--- config.mk ---
export PLATFORM = ihp-sg13g2
export DESIGN_NAME = reg_set_wr_arbiter
export DESIGN_NICKNAME = d
export VERILOG_FILES = /design/src/rtl/reg_set_wr_arbiter.sv
export SDC_FILE = /design/constraint.sdc
export NUM_CORES = 1
export LEC_CHECK = 0
export ABC_AREA = 0
export ABC_CLOCK_PERIOD_IN_PS = 1150
export BUFFER_PORTS_ARGS = -buffer_cell sg13g2_buf_2
export CELL_PAD_IN_SITES_DETAIL_PLACEMENT = 1
export CELL_PAD_IN_SITES_GLOBAL_PLACEMENT = 1
export CORE_UTILIZATION = 36
export CTS_CLUSTER_DIAMETER = 80
export CTS_CLUSTER_SIZE = 7
export DETAILED_ROUTE_END_ITERATION = 10
export PLACE_DENSITY = 0.84
export RECOVER_POWER = 50
export SETUP_SLACK_MARGIN = 0.1
export SLEW_MARGIN = 40
export SYNTH_ARGS = -nofsm -noshare
export SYNTH_HDL_FRONTEND = slang
export SYNTH_SLANG_ARGS = --single-unit
--- constraint.sdc ---
create_clock -name clk -period 1.15 [get_ports clk]
set_input_delay 0.23 -clock clk [delete_from_list [all_inputs] [get_ports clk]]
set_output_delay 0.23 -clock clk [all_outputs]
set_load 0.03 [all_outputs]
--- src/rtl/reg_set_wr_arbiter.sv ---
// ---------------------------------------------------------------------------
// reg_set_wr_arbiter
//
// Shares the register set's single write port between two requesters (A, B).
// Ownership is round-robin, with a per-requester lock that keeps ownership
// across back-to-back writes. The write port outputs are registered and
// drive the register set's wen / Wr_addr / d inputs directly.
//
// A requester's write is accepted on any edge where it owns the port and
// has req high. The captured address/data appear on the write port, with
// wr_en high, in the following cycle.
//
// Optional build macro:
//   REGSET_ARB_STATS_EN - adds the coll_cnt port. This is an 8-bit
//                         saturating count of edges where both requesters
//                         were requesting.
// ---------------------------------------------------------------------------
module reg_set_wr_arbiter #(
    parameter int N = 8,
    parameter int w = 3
) (
    input  logic         clk,
    input  logic         rst_n,
    input  logic         a_req,
    input  logic         a_lock,
    input  logic [w-1:0] a_addr,
    input  logic [N-1:0] a_data,
    output logic         a_gnt,
    input  logic         b_req,
    input  logic         b_lock,
    input  logic [w-1:0] b_addr,
    input  logic [N-1:0] b_data,
    output logic         b_gnt,
    output logic         wr_en,
    output logic [w-1:0] wr_addr,
    output logic [N-1:0] wr_data,
    output logic         busy
`ifdef REGSET_ARB_STATS_EN
    ,
    output logic [7:0]   coll_cnt
`endif
);

    typedef enum logic [1:0] {
        ST_IDLE  = 2'b00,
        ST_OWN_A = 2'b01,
        ST_OWN_B = 2'b10
    } state_t;

    // Saturating 8-bit increment used by the contention counter.
    function automatic logic [7:0] sat_inc8(input logic [7:0] val);
        logic [7:0] res;
        if (val == 8'hFF) begin
            res = val;
        end else begin
            res = val + 8'd1;
        end
        return res;
    endfunction

    // Ownership decision when leaving an owned state.
    // own_req/own_lock belong to the current owner; oth_req belongs to the
    // other requester. The result encodes: 2'b00 = go idle, 2'b01 = stay,
    // 2'b10 = hand over.
    function automatic logic [1:0] own_decision(input logic own_req,
                                                input logic own_lock,
                                                input logic oth_req);
        logic [1:0] res;
        if (own_req && own_lock) begin
            res = 2'b01;
        end else if (oth_req) begin
            res = 2'b10;
        end else if (own_req) begin
            res = 2'b01;
        end else begin
            res = 2'b00;
        end
        return res;
    endfunction

    state_t         state_r;
    state_t         state_next_s;
    logic           last_b_r;      // 1: B was granted most recently
    logic           accept_a_s;
    logic           accept_b_s;
    logic [1:0]     dec_a_s;
    logic [1:0]     dec_b_s;
    logic           a_gnt_r;
    logic           b_gnt_r;
    logic           busy_r;
    logic           wr_en_r;
    logic [w-1:0]   wr_addr_r;
    logic [N-1:0]   wr_data_r;

    assign dec_a_s = own_decision(a_req, a_lock, b_req);
    assign dec_b_s = own_decision(b_req, b_lock, a_req);

    // Next-state logic and write-acceptance decode from the registered state.
    always_comb begin
        state_next_s = state_r;
        accept_a_s   = 1'b0;
        accept_b_s   = 1'b0;
        case (state_r)
            ST_IDLE: begin
                if (a_req && b_req) begin
                    // The tie goes to whoever was not granted last.
                    if (last_b_r) begin
                        state_next_s = ST_OWN_A;
                    end else begin
                        state_next_s = ST_OWN_B;
                    end
                end else if (a_req) begin
                    state_next_s = ST_OWN_A;
                end else if (b_req) begin
                    state_next_s = ST_OWN_B;
                end else begin
                    state_next_s = ST_IDLE;
                end
            end
            ST_OWN_A: begin
                accept_a_s = a_req;
                case (dec_a_s)
                    2'b01:   state_next_s = ST_OWN_A;
                    2'b10:   state_next_s = ST_OWN_B;
                    default: state_next_s = ST_IDLE;
                endcase
            end
            ST_OWN_B: begin
                accept_b_s = b_req;
                case (dec_b_s)
                    2'b01:   state_next_s = ST_OWN_B;
                    2'b10:   state_next_s = ST_OWN_A;
                    default: state_next_s = ST_IDLE;
                endcase
            end
            default: begin
                state_next_s = ST_IDLE;
            end
        endcase
    end

    // State register, with grant and busy registered from the next state.
    always_ff @(posedge clk or negedge rst_n) begin
        if (!rst_n) begin
            state_r <= ST_IDLE;
            a_gnt_r <= 1'b0;
            b_gnt_r <= 1'b0;
            busy_r  <= 1'b0;
        end else begin
            state_r <= state_next_s;
            a_gnt_r <= (state_next_s == ST_OWN_A);
            b_gnt_r <= (state_next_s == ST_OWN_B);
            busy_r  <= (state_next_s != ST_IDLE);
        end
    end

    // Tracks the most recently accepted requester for round-robin ties.
    always_ff @(posedge clk or negedge rst_n) begin
        if (!rst_n) begin
            last_b_r <= 1'b1;
        end else if (accept_a_s) begin
            last_b_r <= 1'b0;
        end else if (accept_b_s) begin
            last_b_r <= 1'b1;
        end else begin
            last_b_r <= last_b_r;
        end
    end

    // Write-port register: captures the accepted write and holds it otherwise.
    always_ff @(posedge clk or negedge rst_n) begin
        if (!rst_n) begin
            wr_en_r   <= 1'b0;
            wr_addr_r <= '0;
            wr_data_r <= '0;
        end else if (accept_a_s) begin
            wr_en_r   <= 1'b1;
            wr_addr_r <= a_addr;
            wr_data_r <= a_data;
        end else if (accept_b_s) begin
            wr_en_r   <= 1'b1;
            wr_addr_r <= b_addr;
            wr_data_r <= b_data;
        end else begin
            wr_en_r   <= 1'b0;
            wr_addr_r <= wr_addr_r;
            wr_data_r <= wr_data_r;
        end
    end

`ifdef REGSET_ARB_STATS_EN
    logic [7:0] coll_cnt_r;

    // Counts edges with both requesters active, saturating at 255.
    always_ff @(posedge clk or negedge rst_n) begin
        if (!rst_n) begin
            coll_cnt_r <= 8'd0;
        end else if (a_req && b_req) begin
            coll_cnt_r <= sat_inc8(coll_cnt_r);
        end else begin
            coll_cnt_r <= coll_cnt_r;
        end
    end

    assign coll_cnt = coll_cnt_r;
`endif

    assign a_gnt   = a_gnt_r;
    assign b_gnt   = b_gnt_r;
    assign busy    = busy_r;
    assign wr_en   = wr_en_r;
    assign wr_addr = wr_addr_r;
    assign wr_data = wr_data_r;

endmodule

--- ihp-sg13g2_excerpts/config.mk ---
# Excerpt of ihp-sg13g2/config.mk
# The design's config.mk overrides what is set with ?=.
export DONT_USE_CELLS += \
sg13g2_lgcp_1 \
sg13g2_sighold \
sg13g2_slgcp_1 \
sg13g2_dfrbp_2
export MIN_ROUTING_LAYER    ?= Metal2
export MAX_ROUTING_LAYER    ?= Metal5
--- ihp-sg13g2_excerpts/tech.lef ---
# Excerpt of ihp-sg13g2/lef/sg13g2_tech.lef
LAYER Metal2
  TYPE ROUTING ;
  DIRECTION VERTICAL ;
  PITCH 0.48 ;
  WIDTH 0.20 ;
END Metal2
LAYER Metal3
  TYPE ROUTING ;
  DIRECTION HORIZONTAL ;
  PITCH 0.42 ;
  WIDTH 0.20 ;
END Metal3
LAYER Metal4
  TYPE ROUTING ;
  DIRECTION VERTICAL ;
  PITCH 0.48 ;
  WIDTH 0.20 ;
END Metal4
LAYER Metal5
  TYPE ROUTING ;
  DIRECTION HORIZONTAL ;
  PITCH 0.42 ;
  WIDTH 0.20 ;
END Metal5
# Excerpt of ihp-sg13g2/lef/sg13g2_stdcell.lef
SITE CoreSite
  CLASS CORE ;
  SIZE 0.48 BY 3.78 ;
END CoreSite
--- ihp-sg13g2_excerpts/setRC.tcl ---
# Excerpt of ihp-sg13g2/setRC.tcl
# kohm/um and pF/um, for estimates until the routed wires are extracted.
set_layer_rc -layer Metal2 -resistance 2.53519E-03 -capacitance 1.69121E-04
set_layer_rc -layer Metal3 -resistance 1.54329E-03 -capacitance 1.82832E-04
set_layer_rc -layer Metal4 -resistance 6.31424E-04 -capacitance 1.66454E-04
set_layer_rc -layer Metal5 -resistance 6.84051E-04 -capacitance 8.57431E-05
set_wire_rc -signal -resistance 2.07259E-03 -capacitance 1.73072E-04
set_wire_rc -clock -resistance 2.48603E-03 -capacitance 1.44812E-04
--- ihp-sg13g2_excerpts/cells.lib ---
/* Parts of the Liberty data used for synthesis and timing (excerpt, values as in the source). It
   holds, for a selection of cell families, the type with the most instances after synthesis. It
   also covers part of the worst setup path after layout. Some of that path's arcs have their delay
   table, in full. Everything else is left out. */
/* ihp-sg13g2/lib/sg13g2_stdcell_typ_1p20V_25C.lib */
library (sg13g2_stdcell_typ_1p20V_25C) {
  delay_model : table_lookup;
  capacitive_load_unit (1,pf);
  leakage_power_unit : "1pW";
  time_unit : "1ns";
  voltage_unit : "1V";
  input_threshold_pct_fall : 50;
  input_threshold_pct_rise : 50;
  nom_temperature : 25;
  nom_voltage : 1.2;
  output_threshold_pct_fall : 50;
  output_threshold_pct_rise : 50;
  slew_lower_threshold_pct_fall : 20;
  slew_lower_threshold_pct_rise : 20;
  slew_upper_threshold_pct_fall : 80;
  slew_upper_threshold_pct_rise : 80;
  operating_conditions (sg13g2_stdcell_typ_1p20V_25C) {
    process : 1;
    temperature : 25;
    voltage : 1.2;
  }
  lu_table_template (TIMING_DELAY_7x7ds1) {
    variable_1 : input_net_transition;
    variable_2 : total_output_net_capacitance;
  }
  cell (sg13g2_buf_8) {
    area : 23.5872;
    pin (X) {
      direction : "output";
      function : "A";
      timing () {
        related_pin : "A";
        timing_sense : positive_unate;
        timing_type : combinational;
        cell_rise (TIMING_DELAY_7x7ds1) {
          index_1 ("0.0186, 0.0966, 0.174, 0.3294, 0.6408, 1.263, 2.5074");
          index_2 ("0.001, 0.1872, 0.312, 0.5184, 0.864, 1.44, 2.4");
          values ( \
            "0.0558704, 0.128711, 0.172578, 0.244419, 0.365035, 0.565099, 0.898737", \
            "0.0936785, 0.167695, 0.211413, 0.283443, 0.403843, 0.604508, 0.938082", \
            "0.118276, 0.194256, 0.23788, 0.309986, 0.430223, 0.630608, 0.964049", \
            "0.153844, 0.234287, 0.277558, 0.348997, 0.468887, 0.668695, 1.00243", \
            "0.202884, 0.292883, 0.335451, 0.406911, 0.526009, 0.725633, 1.05896", \
            "0.269509, 0.377137, 0.419155, 0.489546, 0.608051, 0.806617, 1.13888", \
            "0.359444, 0.487487, 0.536873, 0.606497, 0.725066, 0.923544, 1.25452" \
          );
        }
      }
    }
    pin (A) {
      direction : "input";
      capacitance : 0.00856578;
      rise_capacitance : 0.00870885;
      fall_capacitance : 0.00842272;
    }
  }
  cell (sg13g2_dfrbpq_1) {
    area : 48.9888;
    cell_leakage_power : 510.516;
    pin (Q) {
      direction : "output";
      function : "IQ";
    }
    pin (CLK) {
      direction : "input";
      capacitance : 0.00276968;
      rise_capacitance : 0.00296935;
      fall_capacitance : 0.00253673;
    }
    pin (D) {
      direction : "input";
      capacitance : 0.00141962;
      rise_capacitance : 0.00140953;
      fall_capacitance : 0.00142972;
    }
    pin (RESET_B) {
      direction : "input";
      capacitance : 0.00508666;
      rise_capacitance : 0.00509659;
      fall_capacitance : 0.00507838;
    }
    ff (IQ,IQN) {
      clear : "RESET_B'";
      clocked_on : "CLK";
      next_state : "D";
    }
  }
  cell (sg13g2_inv_1) {
    area : 5.4432;
    cell_leakage_power : 63.0032;
    pin (Y) {
      direction : "output";
      function : "!(A)";
    }
    pin (A) {
      direction : "input";
      capacitance : 0.00286745;
      rise_capacitance : 0.0029192;
      fall_capacitance : 0.00281571;
    }
  }
  cell (sg13g2_mux2_1) {
    area : 18.144;
    cell_leakage_power : 246.339;
    pin (X) {
      direction : "output";
      function : "(!S*A0)+(S*A1)";
    }
    pin (A0) {
      direction : "input";
      capacitance : 0.00278055;
      rise_capacitance : 0.00282301;
      fall_capacitance : 0.00273808;
    }
    pin (A1) {
      direction : "input";
      capacitance : 0.00288461;
      rise_capacitance : 0.0029269;
      fall_capacitance : 0.00284232;
    }
    pin (S) {
      direction : "input";
      capacitance : 0.00505031;
      rise_capacitance : 0.00509659;
      fall_capacitance : 0.00500403;
    }
  }
  cell (sg13g2_nand2_1) {
    area : 7.2576;
    cell_leakage_power : 81.2456;
    pin (Y) {
      direction : "output";
      function : "!(A*B)";
    }
    pin (A) {
      direction : "input";
      capacitance : 0.00288593;
      rise_capacitance : 0.00292764;
      fall_capacitance : 0.00284422;
    }
    pin (B) {
      direction : "input";
      capacitance : 0.00297812;
      rise_capacitance : 0.00309603;
      fall_capacitance : 0.0028602;
    }
  }
  cell (sg13g2_nor2b_2) {
    area : 12.7008;
    pin (Y) {
      direction : "output";
      function : "!(A+!B_N)";
      timing () {
        related_pin : "B_N";
        timing_sense : positive_unate;
        timing_type : combinational;
        cell_rise (TIMING_DELAY_7x7ds1) {
          index_1 ("0.0186, 0.0966, 0.174, 0.3294, 0.6408, 1.263, 2.5074");
          index_2 ("0.001, 0.0468, 0.078, 0.1296, 0.216, 0.36, 0.6");
          values ( \
            "0.0785573, 0.213982, 0.30378, 0.452294, 0.700361, 1.11411, 1.80351", \
            "0.116584, 0.252127, 0.34221, 0.490906, 0.739416, 1.15316, 1.84362", \
            "0.14183, 0.278166, 0.368214, 0.51686, 0.765546, 1.17908, 1.86885", \
            "0.178896, 0.316831, 0.406917, 0.555457, 0.803968, 1.21797, 1.90772", \
            "0.230183, 0.372619, 0.462722, 0.611102, 0.859727, 1.27363, 1.96328", \
            "0.299348, 0.451771, 0.541562, 0.690273, 0.938432, 1.35275, 2.04218", \
            "0.39223, 0.563752, 0.653312, 0.801278, 1.05065, 1.46385, 2.15312" \
          );
        }
      }
    }
    pin (A) {
      direction : "input";
      capacitance : 0.00567165;
      rise_capacitance : 0.00582798;
      fall_capacitance : 0.00551533;
    }
    pin (B_N) {
      direction : "input";
      capacitance : 0.00268047;
      rise_capacitance : 0.00272502;
      fall_capacitance : 0.00263592;
    }
  }
  cell (sg13g2_o21ai_1) {
    area : 9.072;
    cell_leakage_power : 126.64;
    pin (Y) {
      direction : "output";
      function : "!((A1+A2)*B1)";
    }
    pin (A1) {
      direction : "input";
      capacitance : 0.00337155;
      rise_capacitance : 0.00346418;
      fall_capacitance : 0.00327892;
    }
    pin (A2) {
      direction : "input";
      capacitance : 0.0033406;
      rise_capacitance : 0.00352754;
      fall_capacitance : 0.00315366;
    }
    pin (B1) {
      direction : "input";
      capacitance : 0.00320963;
      rise_capacitance : 0.00329962;
      fall_capacitance : 0.00311964;
    }
  }
}
# After elaboration in Yosys (flattened, before gate mapping)
# Index checks and enable logic that the tools add are counted.
# op_classes
n_addsub,0
n_mul,0
div,0
n_lt_le_gt_ge,0
eq_ne,8
shift,0
mux,23
n_bitwise,0
reduce_logical,6
# op_table
operator,count
2-bit two-way mux,8
8-bit two-way mux,2
"2-bit by 1-bit equality test with 1-bit output, second input constant",4
"2-bit equality test, second input constant",4
1-bit two-way mux,8
2-bit case mux with 2 select lines,2
3-bit two-way mux,2
2-bit case mux with 3 select lines,1
2-bit nonzero test,2
1-bit logical AND,3
2-bit logical NOT,1
# word_totals
ff_bits,18
latchBits,0
ram_bits,0
romBits,0
inputBits,28
elab_cells,45
memories,0

# Logic depth before layout (Yosys ltp)
# depth
ltp_word,7
mapped_depth,6
depth_no_buf,4

# Worst setup path after synthesis
# No wires, ideal clock.
# synth_timing
path_kind,register to register
start,register a_gnt (netlist name)
end,"register wr_addr_r[1], in the netlist wr_addr[1]"
setup_time_ps,122
arrival_time_ps,968
t_required_ps,1028
path_slack_ps,60
stages_incl_launch_ff,7
period_less_slack_ps,1090
path_cell_list,dfrbpq_1 -> nor2b_2 -> and2_1 -> buf_4 -> nand2b_2 -> buf_8 -> mux2_1
# synth_rtl
item,line_no,text
end signal: assignment,178,wr_addr_r <= a_addr;
end signal: assignment,182,wr_addr_r <= b_addr;
end signal: assignment,186,wr_addr_r <= wr_addr_r;
end: declaration,92,logic [w-1:0] wr_addr_r;

# Cells and area after synthesis, for the excerpt's cell types
# synth_cells_by_type
lib_cell,count,total_area_um2
dfrbpq_1,16,783.8
mux2_1,16,290.3
o21ai_1,3,27.2
nand2_1,3,21.8
inv_1,3,16.3
buf_8,2,47.2
nor2b_2,1,12.7
other types (12),18,235.8
total,62,1435.2

# Cell delays on the worst setup path of the routed design
# Loads are pin plus wire capacitance. Wire resistance can move a delay away from a plain table lookup.
# layout_launch
path_kind,register to register
launch_clk_at_ns,0.1813
# layout_path_arcs
lib_cell,arc,edge_in_out,input_wire_delay_ns,input_transition_ns,fanout,output_load_pF,cell_delay_ns,out_arrival_ns
dfrbpq_1,CLK -> Q,rise -> rise,0.0000,0.0492,4,0.0133,0.2068,0.3881
nor2b_2,B_N -> Y,rise -> rise,0.0001,0.0625,2,0.0117,0.1317,0.5199
and2_2,A -> X,rise -> rise,0.0002,0.0678,6,0.0312,0.1564,0.6765
nand2b_2,A_N -> Y,rise -> rise,0.0003,0.0791,5,0.0285,0.1397,0.8165
buf_8,A -> X,rise -> rise,0.0002,0.0758,7,0.0438,0.1004,0.9171
mux2_1,S -> X,rise -> fall,0.0005,0.0361,1,0.0033,0.1529,1.0705
# layout_path_end
arrival_time_ns,1.0705
t_required_ns,1.2214
path_slack_ns,0.1510

==> flow_summary_export.csv <==
group,metric,value,unit
run_status,status,"finished clean",
routing,routedWlPerCell,27.4,µm
place,io_buffer_count,42,
place,place_inst,106,
grt,grt_max_degree,9,
cts,cts_tree,"done",
worst_setup_path,cp_data_arrival_time,1070,ps
routing,dr.pass1.iters,3,
finish,antennaDiodeCount,0,
sta,drv_fanout,0,
grt,overflow,0,
cts,clk_pin_slew,50,ps
routing,drc,0,
worst_setup_path,worstSetupEndpointType,"flip-flop",
die,pin_count,43,
grt,grtUsageTotal,0.0504,
worst_hold_path,hold_class,"in2reg",
finish,layout-drive-gt1-share,0.420,
die,die_w,98.1,µm
sta,relSlewSlack,0.930,
worst_setup_path,crit_fanout,7,
synthesis,synth_xor_area_frac,0,
sta,drv_slew,0,
synthesis,synth_compound_area_frac,0.0543,
grt,antenna_found_initial,0,
worst_setup_path,worstPathRequired,1220,ps
synthesis,synth_largest_area_cell,"dfrbpq_1",
sta,min_period_over_period,0.869,
synthesis,synth.distinct_cells,19,
sta,worstMarginPinSlew,177,ps
die,fp.dieArea,9630,µm²
sta,fmax,1.00,GHz
synthesis,syn-cell-area,1440,µm²
place,hpwl,2730,µm
synthesis,yosys.area_share.simple,0.0872,
power_and_ir_drop,p_leak,118,nW
worst_setup_path,cp-start-kind,"flip-flop",
finish,final_cells,119,
job,cap_violations,0,
worst_setup_path,crit_type,"reg2reg",
cts,clk_latency,180,ps
synthesis,netlist.area_leader.share,0.546,
finish,fin_nets,146,
synthesis,synth_seq_cells,16,
die,rows,16,
die,nWellTaps,0,
synthesis,synth.area.top_cells,"dfrbpq_1, mux2_1, mux2_2",
synthesis,yosys_warnings,1,
sta,final_hold_viol_count,0,
sta,period_needed,999,ps
routing,vias_per_cell,5.33,
sta,setup_tns,0,ps
synthesis,synth_comb_area_leader,"multiplexers",
cts,cts_made_buffers,5,
sta,rsz0062_at_grt,"false",
synthesis,seq_area_frac_synth,0.546,
cts,h-tree-depth,2,
grt,grt_pass1_wl,4940,µm
die,coreArea,3800,µm²
finish,area_delta_synth_final,33.6,%
routing,num_vias,634,
routing,postRouteAntennaNets,0,
routing,totalWireLength,3260,µm
routing,detail_route.iter0.violations,22,
cts,clock_sinks,16,
place,routabilityCongestion,0.509,
synthesis,synth.avg_cell_area,23.1,µm²
grt,grt_pass1_vias,715,
sta,finalSetupViolCount,0,
power_and_ir_drop,powerDensity,1110,nW/µm²
synthesis,synthMuxAreaShare,0.258,
die,die_height,98.1,µm
cts,cts_root_buffer,"buf_2",
power_and_ir_drop,peakVddDrop,0.00381,V
cts,postCtsHoldBufs,0,
synthesis,postSynthCellCount,62,
die,start_util,0.377,
cts,clockBufferDepth,2,
sta,skew,3.59,ps
synthesis,synth_nets,90,
## per-layer routing
layer	GRT usage	wire [µm]	up-vias
Metal1	-	-	340
Metal2	0.118	1660	290
Metal3	0.0870	1600	4
Metal4	0	6	0
Metal5	0	0	-
## flip-flops by register name, summed over array words and instances, names as in the netlist
| signal | cells |
|---|---|
| wr_data | 8 |
| wr_addr | 3 |
| a_gnt | 1 |
| b_gnt | 1 |
| busy | 1 |
| last_b_r | 1 |
| wr_en | 1 |
## path summary, 6_finish.rpt
| check | from | to | slack [ps] | depth (start not counted) |
|---|---|---|---|---|
| worst max register to register | a_gnt | wr_data[2] | 150 | 5 |
| worst min register to register | wr_addr[0] | wr_addr[0] | 300 | 2 |
| worst min-delay path | a_req | a_gnt | 230 | 3 |
| max in group asynchronous | rst_n | b_gnt | 580 | 2 |
| min in group asynchronous | rst_n | last_b_r | 320 | 1 |
| worst max-delay path | a_gnt | wr_data[2] | 150 | 5 |
## placed cells by master, fill, tap and decap left out, drive strengths merged
| master | instances |
|---|---|
| nand2b | 3 |
| or2 | 1 |
| nand2 | 3 |
| a221oi | 1 |
| mux2 | 20 |
| a22oi | 1 |
| nor2b | 2 |
| dfrbpq | 16 |
| nand3 | 1 |
| and3 | 1 |
| buf | 60 |
| inv | 3 |
| o21ai | 3 |
| and2 | 2 |
| a21o | 2 |
## timing repair
| item | 4_1_cts | 5_1_grt |
|---|---|---|
| resized for setup | 1 | 0 |
| endpoints found under the setup margin | 7 | 8 |
| pin swaps | 0 | 1 |
| setup buffers | 2 | 3 |
| endpoints found under the hold margin | 0 | 0 |
## report_power, final
| group | switching (W) | internal (W) |
|---|---|---|
| logic | 0.000397 | 0.000344 |
| registers | 0.0000778 | 0.00107 |
| clock network | 0.000128 | 0.000115 |
## worst max-delay path, cell delays in order, from the launching register on
cell	delay, ps
dfrbpq_1	210
nor2b_2	130
and2_2	160
nand2b_2	140
buf_8	100
mux2_1	150
## through the flow
stage                     total power, W  area [µm²]   util  hold slack, ps  worst slack [ps]
after floorplan                  0.00164        1440      -             292               132
after global placement           0.00190        1830  0.480             290               113
after detailed placement         0.00192        1830  0.480             290              48.0
after CTS                        0.00217        1910  0.502             225               125
after global routing             0.00224        1920  0.504             222              98.6
final                            0.00214        1920  0.504             233               151
## Yosys cell counts
| master | n |
|---|---|
| dfrbpq_1 | 16 |
| mux2_1 | 16 |
| mux2_2 | 4 |
| inv_1 | 3 |
| nand2_1 | 3 |
| o21ai_1 | 3 |
| a21o_1 | 2 |
| and2_1 | 2 |
| buf_8 | 2 |
| nand2b_1 | 2 |
| a221oi_1 | 1 |
| a22oi_1 | 1 |
| and3_1 | 1 |
| buf_4 | 1 |
| nand2b_2 | 1 |
| nand3_1 | 1 |
| nor2b_1 | 1 |
| nor2b_2 | 1 |
| or2_1 | 1 |
## logic make-up after synthesis
family,Yosys count
muxes,20
and+or+nand+nor,13
AOI/OAI and AO/OA,7
buffers and inverters,6
DFF,16
## area by class of cell
class / instances / area [µm²]
clock buffers: 8 / 67.1
fillers: 262 / 1890
inverters: 3 / 16.3
multi-input cells: 40 / 575
flip-flops and latches: 16 / 784
repair buffers: 52 / 475
Power figures use the tool's default switching activity.
